## config.mk

```make
export PLATFORM = asap7
export DESIGN_NAME = seg_scan_display_flat
export DESIGN_NICKNAME = d
export VERILOG_FILES = /design/src/rtl/seg_scan_display_pkg.sv /design/src/rtl/seg_scan_display_if.sv /design/src/rtl/seg_glyph_decode.sv /design/src/rtl/seg_scan_display.sv /design/src/flat_wrapper.sv
export SDC_FILE = /design/constraint.sdc
export NUM_CORES = 1
export LEC_CHECK = 0
export BUFFER_PORTS_ARGS = -buffer_cell BUFx4_ASAP7_75t_R
export CAP_MARGIN = 5
export CELL_PAD_IN_SITES_DETAIL_PLACEMENT = 2
export CELL_PAD_IN_SITES_GLOBAL_PLACEMENT = 2
export CORE_MARGIN = 1.2
export CORE_UTILIZATION = 40
export CORNER = BC
export CTS_CLUSTER_SIZE = 16
export DETAILED_ROUTE_END_ITERATION = 6
export PLACE_DENSITY_LB_ADDON = 0.05
export SYNTH_ARGS = -nofsm -noshare
export SYNTH_HDL_FRONTEND = slang
export SYNTH_SLANG_ARGS = --single-unit
```

## constraint.sdc

```tcl
# times in ps, capacitances in fF
create_clock -name clk -period 340 [get_ports clk]
set_clock_uncertainty 5 [all_clocks]
set_input_delay 17 -clock clk [delete_from_list [all_inputs] [get_ports clk]]
set_output_delay 17 -clock clk [all_outputs]
set_load 2 [all_outputs]
```

## src/rtl/seg_scan_display_pkg.sv

```systemverilog
// Shared glyph codes and segment patterns for the multiplexed seven-segment driver.
// Segment bit order is {a,b,c,d,e,f,g,dp}, active-high.
package seg_pkg;

  localparam logic [4:0] GLY_DASH  = 5'h10;
  localparam logic [4:0] GLY_P     = 5'h11;
  localparam logic [4:0] GLY_L     = 5'h12;
  localparam logic [4:0] GLY_H     = 5'h13;
  localparam logic [4:0] GLY_U     = 5'h14;
  localparam logic [4:0] GLY_BLANK = 5'h1F;

  localparam logic [7:0] SEG_OFF  = 8'b0000_0000;
  localparam logic [7:0] SEG_0    = 8'b1111_1100;
  localparam logic [7:0] SEG_1    = 8'b0110_0000;
  localparam logic [7:0] SEG_2    = 8'b1101_1010;
  localparam logic [7:0] SEG_3    = 8'b1111_0010;
  localparam logic [7:0] SEG_4    = 8'b0110_0110;
  localparam logic [7:0] SEG_5    = 8'b1011_0110;
  localparam logic [7:0] SEG_6    = 8'b1011_1110;
  localparam logic [7:0] SEG_7    = 8'b1110_0000;
  localparam logic [7:0] SEG_8    = 8'b1111_1110;
  localparam logic [7:0] SEG_9    = 8'b1111_0110;
  localparam logic [7:0] SEG_A    = 8'b1110_1110;
  localparam logic [7:0] SEG_B    = 8'b0011_1110;
  localparam logic [7:0] SEG_C    = 8'b1001_1100;
  localparam logic [7:0] SEG_D    = 8'b0111_1010;
  localparam logic [7:0] SEG_E    = 8'b1001_1110;
  localparam logic [7:0] SEG_F    = 8'b1000_1110;
  localparam logic [7:0] SEG_DASH = 8'b0000_0010;
  localparam logic [7:0] SEG_P    = 8'b1100_1110;
  localparam logic [7:0] SEG_L    = 8'b0001_1100;
  localparam logic [7:0] SEG_H    = 8'b0110_1110;
  localparam logic [7:0] SEG_U    = 8'b0111_1100;

endpackage

```

## src/rtl/seg_scan_display_if.sv

```systemverilog
// Picture-load and pin-side signals of the scan driver; master is the mode/status logic.
interface seg_scan_display_if #(
  parameter int DIGITS = 8
);
  logic                  enable;
  logic                  load;
  logic [5*DIGITS-1:0]   codes;
  logic [DIGITS-1:0]     dp_mask;
  logic [DIGITS-1:0]     blink_mask;
  logic [7:0]            seg;
  logic [DIGITS-1:0]     tubsel;
  logic                  busy;

  modport master (
    output enable, load, codes, dp_mask, blink_mask,
    input  seg, tubsel, busy
  );

  modport slave (
    input  enable, load, codes, dp_mask, blink_mask,
    output seg, tubsel, busy
  );
endinterface

```

## src/rtl/seg_glyph_decode.sv

```systemverilog
// Combinational 5-bit glyph code to segments a..g; the decimal point is added by the caller.
module seg_glyph_decode
  import seg_pkg::*;
(
  input  logic [4:0] code_i,
  output logic [6:0] seg_o
);

  always_comb begin
    // NOTE: the default assignment before the case keeps every path driven, so no latch.
    seg_o = SEG_OFF[7:1];
    unique case (code_i)
      5'h00:    seg_o = SEG_0[7:1];
      5'h01:    seg_o = SEG_1[7:1];
      5'h02:    seg_o = SEG_2[7:1];
      5'h03:    seg_o = SEG_3[7:1];
      5'h04:    seg_o = SEG_4[7:1];
      5'h05:    seg_o = SEG_5[7:1];
      5'h06:    seg_o = SEG_6[7:1];
      5'h07:    seg_o = SEG_7[7:1];
      5'h08:    seg_o = SEG_8[7:1];
      5'h09:    seg_o = SEG_9[7:1];
      5'h0A:    seg_o = SEG_A[7:1];
      5'h0B:    seg_o = SEG_B[7:1];
      5'h0C:    seg_o = SEG_C[7:1];
      5'h0D:    seg_o = SEG_D[7:1];
      5'h0E:    seg_o = SEG_E[7:1];
      5'h0F:    seg_o = SEG_F[7:1];
      GLY_DASH: seg_o = SEG_DASH[7:1];
      GLY_P:    seg_o = SEG_P[7:1];
      GLY_L:    seg_o = SEG_L[7:1];
      GLY_H:    seg_o = SEG_H[7:1];
      GLY_U:    seg_o = SEG_U[7:1];
      default:  seg_o = SEG_OFF[7:1];
    endcase
  end

endmodule

```

## src/rtl/seg_scan_display.sv

```systemverilog
// Time-multiplexed seven-segment scanner with double-buffered picture, blanking and blink.
// A new picture is copied into the shadow only at a frame boundary so a frame never tears.
module seg_scan_display
  import seg_pkg::*;
#(
  parameter int DIGITS       = 8,
  parameter int SCAN_DIV     = 12500,
  parameter int BLANK_CYC    = 16,
  parameter int BLINK_FRAMES = 64
) (
  input  logic               clk,
  input  logic               rst_n,
  seg_scan_display_if.slave  bus
);

  localparam int DIV_W = (SCAN_DIV > 1)     ? $clog2(SCAN_DIV)     : 1;
  localparam int IDX_W = (DIGITS > 1)       ? $clog2(DIGITS)       : 1;
  localparam int BLK_W = (BLINK_FRAMES > 1) ? $clog2(BLINK_FRAMES) : 1;

  logic [DIV_W-1:0]    div_cnt_q, div_cnt_d;
  logic [IDX_W-1:0]    idx_q, idx_d;
  logic [BLK_W-1:0]    blink_cnt_q, blink_cnt_d;
  logic                blink_phase_q, blink_phase_d;
  logic [5*DIGITS-1:0] pend_codes_q, pend_codes_d;
  logic [DIGITS-1:0]   pend_dp_q, pend_dp_d, pend_blink_q, pend_blink_d;
  logic [5*DIGITS-1:0] shad_codes_q, shad_codes_d;
  logic [DIGITS-1:0]   shad_dp_q, shad_dp_d, shad_blink_q, shad_blink_d;
  logic                busy_q, busy_d;
  logic [7:0]          seg_q, seg_d;
  logic [DIGITS-1:0]   tubsel_q, tubsel_d;
  logic                div_wrap, frame_wrap, lit;
  logic [6:0]          glyph_seg;

  assign div_wrap   = (div_cnt_q == DIV_W'(SCAN_DIV - 1));
  assign frame_wrap = bus.enable && div_wrap && (idx_q == IDX_W'(DIGITS - 1));

  always_comb begin
    div_cnt_d     = '0;
    idx_d         = '0;
    blink_cnt_d   = '0;
    blink_phase_d = 1'b0;
    if (bus.enable) begin
      div_cnt_d     = div_wrap ? '0 : div_cnt_q + 1'b1;
      idx_d         = idx_q;
      blink_cnt_d   = blink_cnt_q;
      blink_phase_d = blink_phase_q;
      if (div_wrap) idx_d = (idx_q == IDX_W'(DIGITS - 1)) ? '0 : idx_q + 1'b1;
      if (frame_wrap) begin
        if (blink_cnt_q == BLK_W'(BLINK_FRAMES - 1)) begin
          blink_cnt_d   = '0;
          blink_phase_d = ~blink_phase_q;
        end else begin
          blink_cnt_d = blink_cnt_q + 1'b1;
        end
      end
    end
  end

  // A load that cannot wait (scan stopped, or coinciding with the wrap) bypasses pending.
  always_comb begin
    pend_codes_d = pend_codes_q;
    pend_dp_d    = pend_dp_q;
    pend_blink_d = pend_blink_q;
    shad_codes_d = shad_codes_q;
    shad_dp_d    = shad_dp_q;
    shad_blink_d = shad_blink_q;
    busy_d       = busy_q;
    if (bus.load && (!bus.enable || frame_wrap)) begin
      shad_codes_d = bus.codes;
      shad_dp_d    = bus.dp_mask;
      shad_blink_d = bus.blink_mask;
      busy_d       = 1'b0;
    end else begin
      if (frame_wrap && busy_q) begin
        shad_codes_d = pend_codes_q;
        shad_dp_d    = pend_dp_q;
        shad_blink_d = pend_blink_q;
        busy_d       = 1'b0;
      end
      if (bus.load) begin
        pend_codes_d = bus.codes;
        pend_dp_d    = bus.dp_mask;
        pend_blink_d = bus.blink_mask;
        busy_d       = 1'b1;
      end
    end
  end

  seg_glyph_decode u_decode (
    .code_i (shad_codes_q[int'(idx_q)*5 +: 5]),
    .seg_o  (glyph_seg)
  );

  always_comb begin
    lit      = (int'(div_cnt_q) >= BLANK_CYC) && !(blink_phase_q && shad_blink_q[idx_q]);
    seg_d    = SEG_OFF;
    tubsel_d = '0;
    if (bus.enable) begin
      tubsel_d = DIGITS'(1) << idx_q;
      if (lit) seg_d = {glyph_seg, shad_dp_q[idx_q]};
    end
  end

  always_ff @(posedge clk) begin
    // NOTE: non-blocking assignments so every register samples pre-edge values.
    if (!rst_n) begin
      div_cnt_q     <= '0;
      idx_q         <= '0;
      blink_cnt_q   <= '0;
      blink_phase_q <= 1'b0;
      shad_codes_q  <= {DIGITS{GLY_BLANK}};
      shad_dp_q     <= '0;
      shad_blink_q  <= '0;
      busy_q        <= 1'b0;
      seg_q         <= SEG_OFF;
      tubsel_q      <= '0;
    end else begin
      div_cnt_q     <= div_cnt_d;
      idx_q         <= idx_d;
      blink_cnt_q   <= blink_cnt_d;
      blink_phase_q <= blink_phase_d;
      shad_codes_q  <= shad_codes_d;
      shad_dp_q     <= shad_dp_d;
      shad_blink_q  <= shad_blink_d;
      busy_q        <= busy_d;
      seg_q         <= seg_d;
      tubsel_q      <= tubsel_d;
    end
  end

  // NOTE: pending data is left unreset; busy_q alone decides whether it is ever used.
  always_ff @(posedge clk) begin
    pend_codes_q <= pend_codes_d;
    pend_dp_q    <= pend_dp_d;
    pend_blink_q <= pend_blink_d;
  end

  assign bus.seg    = seg_q;
  assign bus.tubsel = tubsel_q;
  assign bus.busy   = busy_q;

endmodule

```

## src/flat_wrapper.sv

```systemverilog
// flat-port wrapper written by rule: the top's interface ports become plain ports
module seg_scan_display_flat import seg_pkg::*;
#(
  parameter int DIGITS       = 8,
  parameter int SCAN_DIV     = 12500,
  parameter int BLANK_CYC    = 16,
  parameter int BLINK_FRAMES = 64
)
  (clk, rst_n, bus_enable, bus_load, bus_codes, bus_dp_mask, bus_blink_mask, bus_seg, bus_tubsel, bus_busy);
  seg_scan_display_if #(.DIGITS(DIGITS)) bus_i ();
  input  logic clk;
  input  logic rst_n;
  input wire logic [$bits(bus_i.enable)-1:0] bus_enable;
  input wire logic [$bits(bus_i.load)-1:0] bus_load;
  input wire logic [$bits(bus_i.codes)-1:0] bus_codes;
  input wire logic [$bits(bus_i.dp_mask)-1:0] bus_dp_mask;
  input wire logic [$bits(bus_i.blink_mask)-1:0] bus_blink_mask;
  output wire logic [$bits(bus_i.seg)-1:0] bus_seg;
  output wire logic [$bits(bus_i.tubsel)-1:0] bus_tubsel;
  output wire logic [$bits(bus_i.busy)-1:0] bus_busy;
  assign bus_i.enable = bus_enable;
  assign bus_i.load = bus_load;
  assign bus_i.codes = bus_codes;
  assign bus_i.dp_mask = bus_dp_mask;
  assign bus_i.blink_mask = bus_blink_mask;
  assign bus_seg = bus_i.seg;
  assign bus_tubsel = bus_i.tubsel;
  assign bus_busy = bus_i.busy;
  seg_scan_display #(.DIGITS(DIGITS), .SCAN_DIV(SCAN_DIV), .BLANK_CYC(BLANK_CYC), .BLINK_FRAMES(BLINK_FRAMES)) u_core (.clk(clk), .rst_n(rst_n), .bus(bus_i));
endmodule
```

* Yosys cells after proc, flatten, opt, wreduce, memory -nomap -nowiden *
Memories as Yosys holds them, arrays and structs flattened. A register that Yosys moved wholly into a read port is not among the register bits.
Index checks and enable logic that the tools add are counted.
Widths: inputs -> output; s select.

storage, ports and cells
  register bits after elaboration = 153
  ROM bits = 224
  input bits = 60
  memories = 1
  output and inout port bits = 17
  logic and storage cells = 61

memory list
  memory           words  bits a word  rd ports  clocked after memory_dff  wr ports  line                    RTL
  (no name shown)  32     7            1         1                         0         seg_glyph_decode.sv:12  unique case (code_i)

operators by class
  $lt $le $gt $ge = 2
  reductions and logical operators = 18
  mux-type cells = 14
  bitwise gates (word level) = 4
  $add $sub $neg = 3
  multiply operators = 1
  shift operators = 2
  equal/unequal tests = 3

operators with widths
  kind                   number
  $mux 40                2
  $shiftx 40x32->5       1
  $mux 8                 4
  $add 14x1->14 const B  1
  $eq 14x14->1 const B   1
  $ge 14x5->1 const B    1
  $shl 1x3->8 const A    1
  $add 6x1->6 const B    1
  $bmux 1 s3             2
  $eq 6x6->1 const B     1
  $logic_and 1x1->1      6
  $mul 3x3->6 const B    1
  $mux 6                 1
  $reduce_and 2->1       3
  $lt 3x4->1 const B     1
  $mux 1                 4
  $not 1->1              4
  $reduce_bool 2->1      2
  $add 3x1->3 const B    1
  $eq 3x3->1 const B     1
  $logic_not 1->1        3
  $mux 3                 1
  $reduce_and 3->1       1
  $reduce_or 3->1        1
  other kinds (2)        2

* Longest topological paths before layout *
Gate-level depths: netlist of run 1.

  depth after elaboration = 7
  gate-level depth with buffers = 10
  depth with buffers taken out = 7

* Hierarchy *
From an unflattened synthesis of run 1, not the netlist that was laid out.

unflattened totals
  cell total of the unflattened synthesis = 990
  area, all modules = 128.450 um^2

modules (own cells, without submodules)
  module            area an instance (um^2)  cells each  instances  sequential area each (um^2)
  seg_scan_display  122.793                  934         1          44.615
  seg_glyph_decode  5.657                    56          1          0.000

* Worst setup path before layout of run 1 *
No wires, ideal clock.

  path kind = register to register
  from = reg u_core.div_cnt_q[5]
  to = reg u_core.shad_codes_q[19]
  setup time = 14.7 ps
  arrival time = 232.2 ps
  required time = 320.3 ps
  cell stages (with the launch flop) = 10
  slack = 88.1 ps
  buffers on the path = 2
  clock period less this slack = 251.9 ps
  cell sequence = DFFHQNx1 -> AND5x2 -> AND5x2 -> AND3x1 -> OA21x2 -> BUFx6f -> BUFx12f -> NAND2x1 -> OA211x2 -> OAI21x1

between the ends
  word-level cells in the longest chain between the ends = 6
  elaborated cells between the ends (all ways) = 8
  classes of those cells = eq/ne (1); mux (1); reduce/logical (6)

RTL lines
  element                                       line                     RTL
  start: declaration                            seg_scan_display.sv:20   logic [DIV_W-1:0] div_cnt_q, div_cnt_d;
  start signal: assignment                      seg_scan_display.sv:118  div_cnt_q <= div_cnt_d;
  $eq 14x14->1 *                                seg_scan_display.sv:34   assign div_wrap = (div_cnt_q == DIV_W'(SCAN_DIV - 1));
  $logic_and 1x1->1 * (2 in series)             seg_scan_display.sv:35   assign frame_wrap = bus.enable && div_wrap && (idx_q == IDX_W'(DIGITS - 1));
  $logic_or 1x1->1                              seg_scan_display.sv:68   if (bus.load && (!bus.enable || frame_wrap)) begin
  $logic_and 1x1->1                             seg_scan_display.sv:68
  $mux 40 or $reduce_bool 2->1 (tied branches)  n/a
  end signal: assignment                        seg_scan_display.sv:111  shad_codes_q <= {DIGITS{GLY_BLANK}};
  end signal: assignment                        seg_scan_display.sv:122  shad_codes_q <= shad_codes_d;
  end: declaration                              seg_scan_display.sv:26   logic [5*DIGITS-1:0] shad_codes_q, shad_codes_d;

Mark *: on every way between the ends. The rest lies on a longest branch, timed or not.
A chain may end at the register's enable or synchronous reset.

* Worst setup path in the final report of run 1 *
  from = reg u_core.div_cnt_q[5]
  to = reg u_core.shad_codes_q[3]

Same word-level chain as after synthesis.

==> impl_metrics.toml, run 1 <==
[critical_path]
critPathKind = "register to register"
startpoint_type = "register"
cp.arrival_ps = 339
worstPathMaxFanout = 51
r2r_cells = 8
worst_setup_path_end_kind = "register"
required_ps = 382

[placed_design]
dp_hpwl_um = 1660
port-buffer-count = 76
dp.cells = 969
place_area_sq_um = 116
gp_congestion = 0.526
post-place-ws_ps = 57.6

[worst_hold_path]
min_path_type = "input port to register"
whs_path_depth = 4

[sta]
maxSlewViolCount = 0
rsz0062_at_grt = "false"
clock.fmax_mhz = 3360
setup_ws_ps = 42.7
hold_viol = 0
maxSlewHeadroom_pct = 40.3
totalNegativeSetupSlack_ps = 0
tightest_slew_ps = 191
setup_viol = 0
min_period_over_period_pct = 87.5
final.min_clock_period_ps = 297
holdWs_ps = 3.78

[floorplanning]
die_area_sq_um = 356
floorplan.initialDensity_pct = 40.8
core_sq_um = 266
die_x_um = 18.9
row_count = 60
dieHeight_um = 18.9
ioPinCount = 77

[yosys]
synth_cell_type_count = 38
syn_avg_cell_area_sq_um = 0.132
synth_area_sq_um = 108
synthFlopType = "DFFHQNx1"
ys_seq_area_share_pct = 41.2
ys_warn_count = 2
synth.net_count = 879
async_flop_share_pct = 0
syn_inst = 819
synth_seq_cells = 153

[final_layout]
design_area_sq_um = 136
finalNonFillerCells = 1176
final_core_util_pct = 51.1
n_antenna_cell = 0
layout-drive-gt1-share_pct = 47.0
multi_input_area_sq_um = 56.7
syn_to_final_growth_pct = 25.5
regArea_sq_um = 44.6
final_nets = 1103
nFillCells = 1752

[grt]
grt_max_degree = 52
grtUsagem2_pct = 19.0
grt_pass1_vias = 8406
grt_first_pass_wirelength_um = 4180
groute.layer.m3.usage_pct = 19.5
busiest_layer = "M3"
grt_usage_pct = 8.84
grt_overflow = 0
use_m4_pct = 2.19

[detailed_routing]
drt.antenna.violating_nets = 0
first_iter_violations = 167
drc_errors = 0
first_pass_iters = 4
wirelength_um = 2590
num_vias = 7910
via_per_inst = 6.73
wl_per_cell_um = 2.20

[clock_tree]
cts_buffers = 17
post_cts_resized = 0
cts_setup_buffers = 0
htreeDepth = 4
cts_hold_buf = 175
clk_pin_slew_ps = 14
cts_tree = "done"
clk_latency_ps = 64
numClockSinks = 153
cts_buffer_depth = 2
cts-root-buf = "BUFx4"

[run_status]
status = "complete, no violations"

[pwr]
p_per_area_nw_per_um2 = 14100
power_mw = 1.91
peakVddDrop_mv = 4.53
p_leak_nw = 87.6

[run]
cap_violations = 0
[Yosys cell counts (3+ instances only)]
library cell	n	area [sq um]
AOI221x1	4	0.816
AND3x1	31	2.71
AO32x1	6	0.700
AND4x1	5	0.510
BUFx6f	4	0.583
XNOR2x2	5	0.802
OA21x2	16	1.63
OR2x2	6	0.525
XOR2x2	6	0.962
AO221x1	6	0.875
AOI21x1	3	0.350
NAND2x1	74	6.47
AND2x2	83	7.26
DFFHQNx1	153	44.6
AO22x1	5	0.656
OAI21x1	44	5.13
OR3x1	22	1.92
BUFx3	9	0.787
OA211x2	70	8.16
NOR2x1	77	6.74
INVx1	34	1.49
OR4x1	3	0.306
AO21x1	86	7.52
BUFx2	48	3.50
[layer usage]
metal | wire [um] | vias up
M4 | 105 | 59
M5 | 58 | 0
M2 | 1070 | 4389
M1 | - | 3258
M6 | 0 | 0
M7 | 0 | -
M3 | 1350 | 204
[power breakdown]
part	total (mW)	internal, mW	switching (mW)	leakage (nW)
clock network	0.812	0.511	0.300	6.29
registers	0.787	0.749	0.0380	23.3
logic	0.316	0.184	0.132	58.0
total	1.91	1.44	0.470	87.6
[kinds of logic after synthesis]
logic type      count (synthesis)  share of synthesized area [%]
flops                         153                           41.2
compound gates                244                           24.6
xor+xnor                       12                           1.79
simple gates                  310                           25.8
buf+inv                       100                           6.62
[worst max-delay path, stage by stage (launching register included)]
cell      delay [ps]
DFFHQNx1          50
AND5x2            35
AND5x2            35
AND3x1            26
OA21x2            25
BUFx6f            24
NAND2x1           11
OA211x2           32
OAI21x1            9
[state kept, by name (all words and copies together) (netlist names)]
name,cells
u_core.pend_codes_q,40
u_core.shad_codes_q,40
u_core.div_cnt_q,14
u_core.bus.seg,8
u_core.bus.tubsel,8
u_core.pend_blink_q,8
u_core.pend_dp_q,8
u_core.shad_blink_q,8
u_core.shad_dp_q,8
u_core.blink_cnt_q,6
u_core.idx_q,3
u_core.blink_phase_q,1
u_core.bus.busy,1
[path summary, 6_finish.rpt]
check	start	slack (ps)	endpoint
setup reg to reg	u_core.div_cnt_q[5]$_SDFF_PP0_	43	u_core.shad_codes_q[3]$_SDFFE_PN1P_
hold / removal	rst_n	4	u_core.shad_blink_q[5]$_SDFFE_PN0P_
setup / recovery	u_core.div_cnt_q[5]$_SDFF_PP0_	43	u_core.shad_codes_q[3]$_SDFFE_PN1P_
hold reg to reg	u_core.blink_cnt_q[3]$_SDFFE_PN0P_	41	u_core.blink_cnt_q[3]$_SDFFE_PN0P_
[cell type report]
class                           count  area share [%]
Inverter                           35            1.14
Clock inverter                      6           0.761
Multi-Input combinational cell    566            41.7
Tap cell                          120            2.57
Timing Repair Buffer              270            16.6
Sequential cell                   153            32.8
Clock buffer                       26            4.40
[cells in the final DEF, fill, tap and decap left out, drive strengths merged]
cell	count
AO32	6
CKINVDC	2
AO21	86
NAND2	74
AO221	6
AND5	3
DFFHQN	153
AOI221	4
OR2	6
OA221	1
XNOR2	6
NOR3	2
AND4	5
INV	39
AO211	1
OR3	23
AOI22	1
AO22	5
OA31	1
OA211	70
NAND3	1
AND3	31
AND2	83
OR5	2
BUF	296
OR4	3
NOR2	77
OA21	16
OAI21	44
AOI21	3
XOR2	6
Power figures use the tool's default switching activity.
==> run 2, diff against run 1 <==
- REMOVE_ABC_BUFFERS: default -> 1
==> impl_metrics.toml, run 2 (synthesis gave the netlist of run 1 again) <==
[sta]
totalNegativeSetupSlack_ps = 0
setup_ws_ps = 41.7
rsz0062_at_grt = "false"
final.min_clock_period_ps = 298
hold_viol = 0
min_period_over_period_pct = 87.7
maxSlewViolCount = 0
maxSlewHeadroom_pct = 59.9
setup_viol = 0
tightest_slew_ps = 128
clock.fmax_mhz = 3350

[floorplanning]
ioPinCount = 77
die_area_sq_um = 356
floorplan.initialDensity_pct = 40.8
core_sq_um = 266
dieHeight_um = 18.9
row_count = 60
die_x_um = 18.9

[run]
cap_violations = 0

[pwr]
p_comb_share_pct = 16.9
p_per_area_nw_per_um2 = 13700
switching_share_pct = 24.9
seq_power_share_pct = 42.2
p_sw_mw = 0.463
p_int_mw = 1.40
peakVddDrop_mv = 5.03
p_leak_nw = 87.5
power_mw = 1.86
pwr-share-clk_pct = 40.8

[critical_path]
critical-path-max-stage-delay_ps = 49
cp.arrival_ps = 348
crit_top_cell = "AND5x2"
required_ps = 390
startpoint_type = "register"
worst_setup_path_end_kind = "register"
path_cells = "AND5x2, AND5x2, NAND3x1, AND3x4, BUFx6f, NOR2x1, AO21x1, BUFx2"
critPathKind = "register to register"
cp_slowest_cell = "AND3x4"
worstPathMaxFanout = 42

[detailed_routing]
wirelength_um = 2560
drc_errors = 0
first_iter_violations = 169
num_vias = 8046
drt.antenna.violating_nets = 0
wl_per_cell_um = 2.16
first_pass_iters = 4
via_per_inst = 6.79

[placed_design]
gp_congestion = 0.521
port-buffer-count = 76
post-place-ws_ps = 56.5
dp_hpwl_um = 1600
place_area_sq_um = 116

[final_layout]
final_nets = 1112
layout-drive-gt1-share_pct = 47.4
top_regs = "u_core.pend_codes_q (40), u_core.shad_codes_q (40), u_core.div_cnt_q (14)"
design_area_sq_um = 136
n_antenna_cell = 0
nFillCells = 1788
syn_to_final_growth_pct = 25.6
layout_commonest_cell = "BUFx2"
most-common-layout-cells = "182 x BUFx2, 153 x DFFHQNx1, 86 x AO21x1"

[grt]
grt_pass1_vias = 8531
grt_first_pass_wirelength_um = 4190
grt_overflow = 0
grt_max_degree = 43
grt_usage_pct = 8.80

[clock_tree]
cts_buffers = 17
clk_latency_ps = 64
cts-root-buf = "BUFx4"
cts_hold_buf = 177
cts_buffer_depth = 2
htreeDepth = 4
cts_setup_buffers = 0
numClockSinks = 153
post_cts_resized = 0
clk_pin_slew_ps = 15
cts_tree = "done"

[run_status]
status = "complete, no violations"

[worst_hold_path]
min_path_type = "input port to register"
-- run 2: power groups by stage --
stage	clock, mW	sequential (mW)	combinational, mW
2_1_floorplan	0	0.801	0.195
3_3_place_gp	0	0.805	0.242
3_5_place_dp	0	0.806	0.245
4_1_cts	0.771	0.786	0.311
5_1_grt	0.792	0.788	0.331
6_report	0.760	0.786	0.315
-- run 2: worst paths after layout --
kind                                       startpoint                             endpoint  slack (ps)  cells after the start
hold / removal                          bus_codes[34]    u_core.pend_codes_q[34]$_DFFE_PP_           3                      5
setup reg to reg       u_core.div_cnt_q[5]$_SDFF_PP0_    u_core.pend_codes_q[39]$_DFFE_PP_          42                      8
setup / recovery       u_core.div_cnt_q[5]$_SDFF_PP0_    u_core.pend_codes_q[39]$_DFFE_PP_          42                      8
hold reg to reg   u_core.shad_codes_q[7]$_SDFFE_PN1P_  u_core.shad_codes_q[7]$_SDFFE_PN1P_          41                      2
-- run 2: critical path, delay by kind of cell (launching register included) --
family | cells | cell delay (ps)
AO/OA/AOI/OAI | 1 | 13
buffers and inverters | 2 | 51
flip-flops | 1 | 49
AND/OR/NAND/NOR | 5 | 148
-- run 2: area by class of cell --
type                       count  area, sq um  share of cell area (%)
sequential                   153         44.6                    32.8
inverter                      35         1.55                    1.14
multi-input combinational    566         56.7                    41.7
timing repair buffer         279         23.2                    17.0
clock buffer                  24         5.38                    3.95
tap                          120         3.50                    2.57
clock inverter                 8         1.18                   0.868
-- run 2: metrics by stage --
stage	instances	util [%]	hold WS (ps)
2_1_floorplan	754	-	6.59
3_3_place_gp	973	43.8	33.7
3_5_place_dp	973	43.8	33.7
4_1_cts	1182	51.1	0.287
5_1_grt	1185	51.2	1.42
6_report	1185	51.2	3.46
-- run 2: layer usage --
| layer | routed length [um] | vias up | GRT usage, % | share of wire [%] |
|---|---|---|---|---|
| M4 | 99 | 55 | 2.06 | 3.9 |
| M3 | 1330 | 221 | 19.2 | 52 |
| M5 | 52 | 0 | 1.97 | 2.0 |
| M1 | - | 3277 | - | - |
| M2 | 1080 | 4493 | 19.2 | 42 |
| M7 | 0 | - | 0 | 0 |
| M6 | 0 | 0 | 0 | 0 |
==> run 3, diff against run 2 <==
- clock period: 340 -> 290 ps (I/O delays scaled with it)
==> impl_metrics.toml, run 3 (synthesis gave the netlist of run 1 again) <==
[sta]
min_period_over_period_pct = 98.6
totalNegativeSetupSlack_ps = 0
rsz0062_at_grt = "false"
hold_viol = 0
setup_viol = 0
tightest_slew_ps = 111
maxSlewHeadroom_pct = 65.4
maxSlewViolCount = 0
clock.fmax_mhz = 3500
final.min_clock_period_ps = 286

[placed_design]
place_area_sq_um = 118
dp_hpwl_um = 1640
port-buffer-count = 76
gp_congestion = 0.530

[run]
cap_violations = 0

[detailed_routing]
first_pass_iters = 4
wl_m3_um = 1470
wl_per_cell_um = 2.18
first_iter_violations = 163
drc_errors = 0
wl_m4_um = 103
via_per_inst = 6.67
wirelength_um = 2680
num_vias = 8209
drt-m2-wl_um = 1050
drt.antenna.violating_nets = 0

[final_layout]
design_area_sq_um = 141
layout_commonest_cell = "BUFx2"
final_core_util_pct = 52.8
syn_to_final_growth_pct = 29.7
n_antenna_cell = 0
layout-drive-gt1-share_pct = 49.6
top_regs = "u_core.pend_codes_q (40), u_core.shad_codes_q (40), u_core.div_cnt_q (14)"
most-common-layout-cells = "221 x BUFx2, 153 x DFFHQNx1, 86 x AO21x1"
final_nets = 1158

[critical_path]
critical-path-max-stage-delay_ps = 50
required_ps = 334
cp.arrival_ps = 330
cp_slowest_cell = "DFFHQNx1"
worst_setup_path_end_kind = "register"
rrSetupSlack_ps = 4
path_cells = "AND5x2, AND5x2, AND3x1, OA21x2, BUFx24, NAND2x1, OA211x2, OAI21x1"
timing.rr.end = "u_core.shad_codes_q[36]$_SDFFE_PN1P_"
crit_top_cell = "AND5x2"
worstPathMaxFanout = 42
critPathKind = "register to register"
r2r-start = "u_core.div_cnt_q[5]$_SDFF_PP0_"
r2r_cells = 8
startpoint_type = "register"

[clock_tree]
htreeDepth = 4
cts_buffers = 17
clk_pin_slew_ps = 17
cts-root-buf = "BUFx4"
post_cts_resized = 0
clk_latency_ps = 68
numClockSinks = 153
cts_buffer_depth = 2
cts_tree = "done"

[run_status]
status = "complete, no violations"

[pwr]
seq_power_share_pct = 43.6
power_mw = 2.12
peakVddDrop_mv = 6.06
p_comb_share_pct = 18.4
p_sw_mw = 0.568
pwr-share-clk_pct = 38.0
switching_share_pct = 26.8
p_leak_nw = 90.1
p_per_area_nw_per_um2 = 15100
p_int_mw = 1.55

[worst_hold_path]
worstHoldStart = "bus_codes[8]"
holdPathEnd = "u_core.pend_codes_q[8]$_DFFE_PP_"
whs_path_depth = 5
min_path_type = "input port to register"

[grt]
use_m4_pct = 2.00
busiest_layer = "M3"
grt_first_pass_wirelength_um = 4260
grtUsagem2_pct = 18.6
grt_max_degree = 43
grt_pass1_vias = 8634
groute.layer.m3.usage_pct = 20.4
grt_usage_pct = 8.98
grt_overflow = 0

[floorplanning]
ioPinCount = 77
die_area_sq_um = 356
floorplan.initialDensity_pct = 40.8
core_sq_um = 266
dieHeight_um = 18.9
die_x_um = 18.9
row_count = 60
-- run 3: repair_timing --
action	in CTS	in global routing
setup buffers	0	0
endpoints found under the setup margin	0	0
hold buffers	203	17
hold endpoints to repair	115	17
-- run 3: worst max path at each step --
stage	cells after the start	start	endpoint	slack, ps
after CTS	8	u_core.div_cnt_q[5]$_SDFF_PP0_	u_core.pend_dp_q[3]$_DFFE_PP_	12
after global routing	8	u_core.div_cnt_q[5]$_SDFF_PP0_	u_core.pend_codes_q[37]$_DFFE_PP_	2
after global placement	8	u_core.div_cnt_q[5]$_SDFF_PP0_	u_core.shad_blink_q[3]$_SDFFE_PN0P_	20
after detailed placement	9	u_core.div_cnt_q[5]$_SDFF_PP0_	u_core.shad_codes_q[16]$_SDFFE_PN1P_	18
after floorplan	6	u_core.idx_q[2]$_SDFFE_PN0P_	u_core.pend_blink_q[0]$_DFFE_PP_	-239
final	8	u_core.div_cnt_q[5]$_SDFF_PP0_	u_core.shad_codes_q[36]$_SDFFE_PN1P_	4
-- run 3: final cells by class --
cell class	instances	area, sq um
tap	120	3.50
sequential	153	44.6
clock inverter	11	2.43
inverter	35	1.55
clock buffer	21	4.23
timing repair buffer	325	27.5
fill	1818	125
multi-input combinational	566	56.7
-- run 3: critical path, delay by kind of cell (launching register included) --
family	cells	cell delay (ps)
compound gates	3	65
buf+inv	1	22
flops	1	50
simple gates	4	105
-- run 3: power by group through the flow --
stage               Sequential, mW  Combinational (mW)  Clock, mW
finish                       0.921               0.389      0.805
detailed placement           0.946               0.295          0
floorplan                    0.939               0.228          0
global placement             0.945               0.289          0
CTS                          0.922               0.379      0.814
global route                 0.925               0.408      0.836
-- run 3: routing by layer --
layer	vias up	share of wire [%]
M1	3368	-
M2	4571	39
M3	217	55
M4	53	3.8
M5	0	2.2
M6	0	0
M7	-	0
-- run 3: per-stage QoR --
stage	std cells	setup WS (ps)	hold WS [ps]
floorplan	754	-239	4.09
global placement	979	20.2	31.3
detailed placement	979	18.5	31.4
CTS	1214	12.0	-1.39
global route	1231	1.69	0.446
finish	1231	4.00	1.94
